[src/rtl/frac_baud_tick_gen.sv]
// rtl/frac_baud_tick_gen.sv - fractional-divisor UART oversample/baud tick generator with heartbeat
// Rate changes are deferred to a baud boundary (or applied at once while disabled) so no tick is ever truncated.
module frac_baud_tick_gen #(
  parameter int unsigned CLK_HZ     = 50_000_000,
  parameter int unsigned OVERSAMPLE = 16,
  parameter int unsigned INT_W      = 24,
  parameter int unsigned FRAC_W     = 8,
  parameter int unsigned HB_HALF    = 25_000_000
) (
  input  logic                      Clock,
  input  logic                      Reset,
  input  logic                      Enable,
  input  logic [2:0]                Sel,
  input  logic                      Load,
  input  logic [INT_W+FRAC_W-1:0]   Div_in,
  output logic                      os_tick,
  output logic                      baud_tick,
  output logic                      baud_out,
  output logic                      rate_ack,
  output logic                      hb_out
);

  localparam int unsigned DW = INT_W + FRAC_W;
  localparam int unsigned AW = DW + 1;
  localparam int unsigned CW = (OVERSAMPLE > 1) ? $clog2(OVERSAMPLE) : 1;
  localparam int unsigned HW = (HB_HALF > 1) ? $clog2(HB_HALF) : 1;

  localparam logic [DW-1:0] ONE     = {{(DW-1){1'b0}}, 1'b1} << FRAC_W;
  localparam logic [DW-1:0] MIN_DIV = ONE << 1;

  function automatic logic [DW-1:0] clamp_div(input logic [DW-1:0] d);
    return (d < MIN_DIV) ? MIN_DIV : d;
  endfunction

  // Truncating divide; reproduces the reference rate values for the default clock.
  function automatic logic [DW-1:0] table_entry(input int idx);
    longint unsigned baud;
    longint unsigned q;
    case (idx)
      0:       baud = 64'd300;
      1:       baud = 64'd600;
      2:       baud = 64'd4800;
      3:       baud = 64'd7200;
      4:       baud = 64'd115200;
      5:       baud = 64'd230400;
      6:       baud = 64'd460800;
      default: baud = 64'd921600;
    endcase
    q = (64'(CLK_HZ) << FRAC_W) / (64'(OVERSAMPLE) * baud);
    return clamp_div(DW'(q));
  endfunction

  localparam logic [DW-1:0] RATE_TABLE [8] = '{
    table_entry(0), table_entry(1), table_entry(2), table_entry(3),
    table_entry(4), table_entry(5), table_entry(6), table_entry(7)
  };

  logic [AW-1:0] acc;
  logic [CW-1:0] os_cnt;
  logic [DW-1:0] div_q;
  logic [DW-1:0] pend_div;
  logic          pending;
  logic [2:0]    sel_q;
  logic [HW-1:0] hb_cnt;

  logic          req;
  logic [DW-1:0] req_div;
  logic          pend_eff;
  logic [DW-1:0] pend_div_eff;
  logic [AW-1:0] sum;
  logic          hit;
  logic          wrap;
  logic [CW-1:0] os_cnt_nxt;
  logic          apply;

  always_comb begin
    req          = Load || (Sel != sel_q);
    req_div      = Load ? clamp_div(Div_in) : RATE_TABLE[Sel];
    pend_eff     = req || pending;
    pend_div_eff = req ? req_div : pend_div;
    sum          = acc + AW'(ONE);
    hit          = Enable && (sum >= {1'b0, div_q});
    wrap         = hit && (os_cnt == CW'(OVERSAMPLE - 1));
    os_cnt_nxt   = wrap ? '0 : os_cnt + CW'(1);
    // A request arriving in an apply cycle takes effect immediately.
    apply        = pend_eff && (!Enable || wrap);
  end

  always_ff @(posedge Clock or negedge Reset) begin
    if (!Reset) begin
      acc       <= '0;
      os_cnt    <= '0;
      div_q     <= RATE_TABLE[0];
      pend_div  <= '0;
      pending   <= 1'b0;
      sel_q     <= 3'd0;
      hb_cnt    <= '0;
      os_tick   <= 1'b0;
      baud_tick <= 1'b0;
      baud_out  <= 1'b0;
      rate_ack  <= 1'b0;
      hb_out    <= 1'b0;
    end else begin
      sel_q    <= Sel;
      rate_ack <= apply;
      pending  <= pend_eff && !apply;
      if (req)
        pend_div <= req_div;
      if (apply)
        div_q <= pend_div_eff;

      if (!Enable) begin
        acc       <= '0;
        os_cnt    <= '0;
        os_tick   <= 1'b0;
        baud_tick <= 1'b0;
        baud_out  <= 1'b0;
      end else begin
        os_tick   <= hit;
        baud_tick <= wrap;
        if (hit) begin
          acc      <= sum - {1'b0, div_q};
          os_cnt   <= os_cnt_nxt;
          baud_out <= (os_cnt_nxt >= CW'(OVERSAMPLE / 2));
        end else begin
          acc <= sum;
        end
      end

      if (hb_cnt == HW'(HB_HALF - 1)) begin
        hb_cnt <= '0;
        hb_out <= ~hb_out;
      end else begin
        hb_cnt <= hb_cnt + HW'(1);
      end
    end
  end

endmodule
[config.mk]
export PLATFORM = ihp-sg13g2
export DESIGN_NAME = frac_baud_tick_gen
export DESIGN_NICKNAME = d
export VERILOG_FILES = /design/src/rtl/frac_baud_tick_gen.sv
export SDC_FILE = /design/constraint.sdc
export NUM_CORES = 1
export LEC_CHECK = 0
export ABC_AREA = 1
export BUFFER_PORTS_ARGS = -buffer_cell sg13g2_buf_2
export CAP_MARGIN = 10
export CORE_ASPECT_RATIO = 0.7
export CORE_MARGIN = 20
export CORE_UTILIZATION = 45
export DETAILED_ROUTE_END_ITERATION = 10
export GPL_ROUTABILITY_DRIVEN = 0
export PLACE_DENSITY_LB_ADDON = 0.12
export SYNTH_ARGS = -nofsm -noshare
export SYNTH_HDL_FRONTEND = slang
export SYNTH_SLANG_ARGS = --single-unit
export TNS_END_PERCENT = 10
[constraint.sdc]
create_clock -name Clock -period 3.4 [get_ports Clock]
set_input_delay 0.68 -clock Clock [delete_from_list [all_inputs] [get_ports Clock]]
set_output_delay 0.68 -clock Clock [all_outputs]
set_load 0.005 [all_outputs]
==> flow_summary.toml, run 1 <==
[status]
status = "finished, violations left"
violations = "fanout limit"

[drt]
drtAntennaViolNets = 0
drtPass1Iterations = 4
wl_per_cell_um = 22.2
drt-initial-drc-count = 230
route.vias.total = 6405
drc = 0
wirelength_mm = 25.1
vias_per_cell = 5.67

[worst_setup_path]
startpoint_type = "flip-flop"
path_delay_family = "simple AND/OR/NAND/NOR gates"
cp.required_ps = 3640
crit_path_max_incr_delay_ps = 190
cp_num_buf_inv = 11
crit_path_top_delay_cell = "dfrbpq_2"
r2r_cells = 38
cp.depth = 38
timing_worst_setup_path_type = "reg -> reg"
arrival_ps = 3590
worstSetupEndpointType = "flip-flop"
crit_fanout = 7

[yosys]
synth_ff_type = "dfrbpq_1"
synth_seq_cells = 134
yosysWarnings = 1
syn_area_per_cell_um2 = 14.1
synth_area_um2 = 13800
synth_cells = 977
yosysSeqAreaShare_pct = 47.5
synthesis.nets = 1016
ys_types = 30

[finish]
multi_input_area_um2 = 6000
nets = 1165
layout_common_cells = "nand2_1 (191), inv_1 (159), dfrbpq_1 (131)"
diodes = 0
fillCellCount = 1714
area.sequential_um2 = 6570
layout_commonest_cell = "nand2_1"
drive_gt1_share_pct = 16.5
area_growth_pct = 18.6

[sta]
slew_viol_final = 0
fin_crit_sh_pct = 98.5
tightest_slew_ps = 525
setup_ws_ps = 50.1
hold_violations = 0
rsz0062_at_grt = "true"
clock_skew_ps = 6.01
slew_headroom_pct = 79.1
fmax_mhz = 299
period_minus_slack_ps = 3350
drv_fanout = 1
setup_violations = 0

[clock_network]
clkTransAtPathRegs_ps = 30
clock-sinks = 134
cts_max_level = 5
cts_tree = "done"
root_buffer = "buf_8"
cts_hold_buf = 0
clock_latency_ps = 370
cts_made_buffers = 49
clockBufferDepth = 3

[global_route]
grt_pass1_vias = 6780
grt_pass1_wl_mm = 40.1
overflow = 0
antenna_found_initial = 0
grt_usage_pct = 7.35
grt_max_degree = 17

[place]
io_buffers = 43
dp_hpwl_mm = 19.2
pre_cts_ws_ps = -97.5

[min_path]
min_delay_path_depth = 1
min_path_type = "reg -> reg"

[pwr]
p_per_area_nw_per_um2 = 399
leakage_nw = 947
fin_total_pwr_w = 0.00654
ir_drop_v = 0.0130

[floorplanning]
die_h_um = 187
fp.dieArea_um2 = 46500
start_util_pct = 46.1
core-area_um2 = 30000
die_width_um = 249
rows = 38
tapCellCount = 0
pin_count = 44

[run]
cap_viol_max_count = 0
[cell usage after synthesis, types with 4 or more instances]
master | count | share of area (%)
nand2_2 | 30 | 2.4
nor4_1 | 9 | 0.71
a21oi_1 | 34 | 2.2
nor2b_1 | 16 | 1.1
dfrbpq_1 | 134 | 48
nand2b_1 | 4 | 0.26
buf_8 | 5 | 0.85
xor2_1 | 22 | 2.3
buf_4 | 6 | 0.63
nor2_2 | 10 | 0.79
a22oi_1 | 22 | 1.7
nor3_2 | 4 | 0.47
nor2_1 | 85 | 4.5
nand3_1 | 38 | 2.5
a21o_1 | 11 | 1.0
o21ai_1 | 58 | 3.8
inv_1 | 159 | 6.3
nand4_1 | 37 | 2.9
nor3_1 | 19 | 1.2
nand2_1 | 198 | 10
xnor2_1 | 35 | 3.7
buf_1 | 14 | 0.74
inv_2 | 4 | 0.21
buf_2 | 11 | 0.72
[report_power, final]
part	total [W]	switching (W)	internal, W
Clock	0.00198	0.000584	0.00140
Combinational	0.00180	0.00101	0.000789
Sequential	0.00276	0.000148	0.00261
Total	0.00654	0.00174	0.00480
[routing by layer]
| metal | up-vias | GRT usage [%] | routed length, µm |
|---|---|---|---|
| Metal1 | 3519 | - | - |
| Metal2 | 2824 | 15.7 | 12200 |
| Metal3 | 62 | 13.9 | 12700 |
| Metal4 | 0 | 0 | 209 |
| Metal5 | - | 0 | 0 |
[layout make-up]
| cell class | count | area share (%) |
|---|---|---|
| sequential | 134 | 40.1 |
| timing repair buffer | 134 | 8.34 |
| inverter | 163 | 5.55 |
| multi-input combinational | 644 | 36.6 |
| clock buffer | 49 | 9.18 |
| clock inverter | 6 | 0.199 |
[registers in the layout, summed over array words and instances, names as in the netlist]
register / flops
acc: 33
baud_out: 1
baud_tick: 1
div_q: 32
hb_cnt: 25
hb_out: 1
os_cnt: 3
os_tick: 1
pend_div: 32
pending: 1
rate_ack: 1
sel_q: 3
[kinds of logic after synthesis]
logic type | after synthesis | share of synthesized area (%)
buf+inv | 199 | 9.42
flops | 134 | 47.5
mux | 1 | 0.131
compound gates | 128 | 9.10
simple gates | 458 | 27.8
xor+xnor | 57 | 5.99
[worst reg2reg max path, delay by kind of cell (launching register included)]
kind	cells	stage delay (ps)
simple gates	26	2320
xor+xnor	1	120
buf+inv	11	630
flops	1	190
[worst paths after layout]
check	from	end	slack (ps)
max	acc[8]	div_q[15]	50
min	hb_cnt[1]	hb_cnt[1]	270
max reg2reg	acc[8]	div_q[15]	50
min reg2reg	hb_cnt[1]	hb_cnt[1]	270
max in group asynchronous	Reset	acc[16]	2060
min in group asynchronous	Reset	div_q[3]	560
[metrics by stage]
stage | instance area [µm²] | TNS (ps) | hold slack (ps) | utilization, % | cells
after floorplan | 13800 | 0 | 248 | - | 977
after CTS | 16000 | -46.7 | 267 | 53.2 | 1108
after global routing | 16400 | -8280 | 290 | 54.6 | 1130
final | 16400 | 0 | 265 | 54.6 | 1130
after global placement | 14400 | 0 | 259 | 48.0 | 1052
after detailed placement | 14400 | -2710 | 264 | 48.0 | 1052
[what timing repair did]
item	CTS	global route
setup buffers	1	22
pin swaps	0	27
endpoints found under the setup margin	48	71
resized for setup	2	42
(Power assumes the default switching activity.)
==> run 2, diff against run 1 <==
CTS_BUF_LIST = sg13g2_buf_8   (was default)
RECOVER_POWER = 100   (was default)
REMOVE_ABC_BUFFERS = 1   (was default)
==> flow_summary.toml, run 2 (synthesis results as in run 1) <==
[worst_setup_path]
path_delay_family = "simple AND/OR/NAND/NOR gates"
crit_path_top_delay_cell = "dfrbpq_2"
cp_num_buf_inv = 11
reg2reg_to = "div_q[17]"
arrival_ps = 3430
startpoint_type = "flip-flop"
r2r_slack_ps = 160
crit_path_max_incr_delay_ps = 180
timing_worst_setup_path_type = "reg -> reg"
cp_common_cell = "nand2_2"
worstSetupEndpointType = "flip-flop"
crit_fanout = 8
r2r_cells = 38
cp.required_ps = 3590
reg2reg_from = "acc[8]"

[sta]
setup_violations = 0
slew_viol_final = 0
fin_crit_sh_pct = 95.3
period_minus_slack_ps = 3240
rsz0062_at_grt = "true"
finalSetupTns_ps = 0
fmax_mhz = 309
drv_fanout = 1
hold_violations = 0
hold-worst-slack_ps = 268
tightest_slew_ps = 455
slew_headroom_pct = 81.9
clock_skew_ps = 8.04

[global_route]
grt_pass1_vias = 6881
overflow = 0
grt_usage_pct = 7.46
antenna_found_initial = 0
grt_pass1_wl_mm = 40.8
grt_max_degree = 17

[place]
place_area_um2 = 14500
dp_hpwl_mm = 19.9
placed_cells = 1061
io_buffers = 43

[finish]
layout_commonest_cell = "nand2_1"
largest_reg_flops = 33
layout_common_cells = "nand2_1 (177), inv_1 (160), dfrbpq_1 (131)"
final_area_um2 = 16200
nets = 1183
top_regs = "acc (33), div_q (32), pend_div (32)"
area_growth_pct = 17.5
fillCellCount = 1726
drive_gt1_share_pct = 16.9
diodes = 0
stdcell_count = 1148
largest-register = "acc"

[pwr]
p_per_area_nw_per_um2 = 381
leakage_nw = 949
fin_total_pwr_w = 0.00618
ir_drop_v = 0.00955

[clock_network]
clkTransAtPathRegs_ps = 20
root_buffer = "buf_8"
clock-sinks = 134
cts_tree = "done"
cts_made_buffers = 49
clockBufferDepth = 3
clock_latency_ps = 300
cts_hold_buf = 0
cts_max_level = 5

[min_path]
min_delay_path_depth = 1
hold-path-endpoint = "hb_cnt[1]"
min_path_type = "reg -> reg"
hold_start = "hb_cnt[1]"

[drt]
drtAntennaViolNets = 0
route.vias.total = 6492
drc = 0
drtPass1Iterations = 4
wirelength_mm = 25.6
wl_per_cell_um = 22.3
drt-initial-drc-count = 248
vias_per_cell = 5.66

[floorplanning]
die_width_um = 249
fp.dieArea_um2 = 46500
die_h_um = 187
tapCellCount = 0
pin_count = 44
rows = 38
start_util_pct = 46.1
core-area_um2 = 30000

[run]
cap_viol_max_count = 0

[status]
violations = "fanout limit"
status = "finished, violations left"
-- run 2: changes by cell type in the layout (fill, tap and decap cells not counted), moves of 4 or more --
cell,before,now
buf_1,68,93
buf_16,19,3
buf_2,51,40
buf_4,1,5
buf_8,44,60
nand2_1,191,177
nand2_2,37,51
-- run 2: area by class of cell --
type	count	area, µm²	area share [%]
clock inverters	6	32.7	0.201
clock buffers	49	1160	7.12
multi-input cells	644	6060	37.3
inverters	163	907	5.59
repair buffers	152	1510	9.28
flip-flops and latches	134	6570	40.5
-- run 2: how the worst max path moves through the flow --
stage,startpoint,end,cells past startpoint
CTS,acc[9],div_q[17],39
detailed placement,acc[9],div_q[19],38
floorplan,acc[8],div_q[0],35
global route,div_q[1],div_q[1],38
finish,acc[8],div_q[17],38
global placement,acc[9],div_q[21],38
-- run 2: power by group --
group | total, W | switching, W | internal (W)
combinational | 0.00184 | 0.00102 | 0.000820
clock | 0.00159 | 0.000528 | 0.00106
sequential | 0.00275 | 0.000143 | 0.00261
-- run 2: layer usage --
metal / track usage [%] / wire length (µm) / part of all wire, %
Metal3: 14.3 / 13100 / 51
Metal4: 0 / 272 / 1.1
Metal2: 15.6 / 12200 / 48
Metal5: 0 / 0 / 0
-- run 2: timing repair --
action / in CTS / in global routing
pin swaps: 0 / 26
gates resized for setup: 0 / 65
setup endpoints to repair: 7 / 71
setup buffers: 1 / 31
cloned: 0 / 0
-- run 2: through the flow --
stage	setup slack (ps)	utilization (%)
2_1_floorplan	-1390	-
3_3_place_gp	74.2	48.3
3_5_place_dp	-11.5	48.3
4_1_cts	-4.41	52.3
5_1_grt	-142	54.1
6_report	160	54.1
==> run 3, diff against run 2 <==
ABC_AREA = default   (was 1)
HOLD_SLACK_MARGIN = 0.12   (was default)
==> flow_summary.toml, run 3 <==
[worst_setup_path]
arrival_ps = 3280
startpoint_type = "flip-flop"
crit_start = "acc[11]"
cp_cell_sequence = "and4_1, and4_1, nand4_1, nor2_2, and2_1, nand4_1, o21ai_1, a21oi_1, nor4_1, a221oi_1, and4_1, nand2b_1, o21ai_1, buf_2, buf_2, mux2_1"
endpoint = "div_q[20]"
r2r_cells = 16
reg2reg_to = "div_q[20]"
reg2reg_from = "acc[11]"
timing_worst_setup_path_type = "reg -> reg"
worstSetupEndpointType = "flip-flop"
crit_fanout = 8
r2r_slack_ps = 290
crit_path_top_delay_cell = "nand4_1"
cp_common_cell = "and4_1"
cp.required_ps = 3580
crit_path_max_incr_delay_ps = 300

[finish]
fin_util_pct = 50.6
top_regs = "acc (33), div_q (32), pend_div (32)"
layout_commonest_cell = "dfrbpq_1"
nets = 1204
diodes = 0
drive_gt1_share_pct = 7.87
final_area_um2 = 17100
largest_reg_flops = 33
area_growth_pct = 8.50
layout_common_cells = "dfrbpq_1 (134), nand2_1 (116), o21ai_1 (109)"
stdcell_count = 1169
largest-register = "acc"

[drt]
route.vias.total = 7295
drtPass1Iterations = 4
drc = 0
wl_metal3_mm = 15.0
metal2_length_mm = 14.1
vias_per_cell = 6.24
wl_per_cell_um = 25.3
drtAntennaViolNets = 0
drt-initial-drc-count = 302
wirelength_mm = 29.6
wl_metal4_um = 425

[place]
place_area_um2 = 15900
placed_cells = 1109
io_buffers = 43
dp_hpwl_mm = 23.1

[sta]
drv_fanout = 1
slew_viol_final = 0
slew_headroom_pct = 67.6
finalSetupTns_ps = 0
hold_violations = 0
fmax_mhz = 322
setup_violations = 0
fin_crit_sh_pct = 91.4
period_minus_slack_ps = 3110
clock_skew_ps = 12.8
tightest_slew_ps = 812
rsz0062_at_grt = "false"

[yosys]
synth_area_um2 = 15800
syn_area_per_cell_um2 = 14.7
yosysWarnings = 1
synth_ff_type = "dfrbpq_1"
synth_top_area_share_pct = 41.6
yosysSeqAreaShare_pct = 41.6
synth_cells = 1072
synth_area_leader_cell = "dfrbpq_1"
ys_types = 35
synthTopCellsByCount = "dfrbpq_1 (134), nand2_1 (116), o21ai_1 (109)"
yosysMostFrequentCell = "dfrbpq_1"
synth_top_cells_by_area = "dfrbpq_1 (42%), xnor2_1 (7.4%), o21ai_1 (6.3%), nand2_1 (5.3%), nor2_1 (4.9%)"
synth_seq_cells = 134

[run]
cap_viol_max_count = 0

[clock_network]
cts_made_buffers = 49
root_buffer = "buf_8"
clkTransAtPathRegs_ps = 20
clock_latency_ps = 310
cts_max_level = 5
cts_hold_buf = 0
clockBufferDepth = 3
cts_tree = "done"
clock-sinks = 134

[pwr]
p_per_area_nw_per_um2 = 327
ir_drop_v = 0.00504
leakage_nw = 1130

[status]
violations = "fanout limit"
status = "finished, violations left"

[global_route]
antenna_found_initial = 0
overflow = 0
grt_use_metal3_pct = 14.5
grt_usage_pct = 7.58
grt_max_degree = 17
grt_pass1_vias = 7613
busiest_layer = "Metal2"
grt_use_metal4_pct = 0
use_metal2_pct = 15.9
grt_pass1_wl_mm = 46.8

[floorplanning]
tapCellCount = 0
core-area_um2 = 33800
start_util_pct = 46.7
pin_count = 44
die_h_um = 197
rows = 40
die_width_um = 264
fp.dieArea_um2 = 51900

[min_path]
min_delay_path_depth = 1
min_path_type = "reg -> reg"
run 3: how the worst min path moves through the flow:
stage,from,end
2_1_floorplan,hb_cnt[1],hb_cnt[1]
3_3_place_gp,hb_out,hb_out
3_5_place_dp,hb_out,hb_out
4_1_cts,hb_out,hb_out
5_1_grt,hb_out,hb_out
6_report,hb_out,hb_out
run 3: area by class of cell:
cell class	instances	area (µm²)
sequential	134	6560
clock buffer	49	1160
timing repair buffer	134	1040
fill	1972	16700
multi-input combinational	787	8010
clock inverter	6	32.7
inverter	59	321
run 3: logic make-up (layout without fill, tap and decap cells):
group	Yosys count	in the layout	share of synthesized area, %
simple gates	410	410	22.5
compound gates	236	236	14.9
buf+inv	151	248	7.59
flops	134	134	41.6
xor+xnor	122	122	11.2
mux	19	19	2.18
run 3: power breakdown:
part,total (W),switching [W],internal [W]
Clock,0.00158,0.000520,0.00106
Combinational,0.00142,0.000817,0.000600
Sequential,0.00260,0.000167,0.00243
Total,0.00559,0.00150,0.00409
run 3: layer usage:
metal / vias up / part of all wire [%]
Metal4: 2 / 1.4
Metal1: 3885 / -
Metal2: 3318 / 48
Metal5: - / 0.16
Metal3: 90 / 51
run 3: worst max-delay path, delay by kind of cell (launching register included):
family / cells / cell delay (ps)
flops: 1 / 250
compound gates: 4 / 460
simple gates: 9 / 1720
buf+inv: 2 / 360
mux: 1 / 180
run 3: timing repair:
action / in CTS / in global routing
setup endpoints to repair: 0 / 11
gates resized for setup: 0 / 1
setup buffers: 0 / 5
run 3: per-stage QoR:
stage,setup WS (ps),hold slack (ps),power (W)
2_1_floorplan,-1220,259,0.00363
3_3_place_gp,221,266,0.00401
3_5_place_dp,255,269,0.00400
4_1_cts,234,274,0.00559
5_1_grt,6.96,281,0.00587
6_report,292,268,0.00559
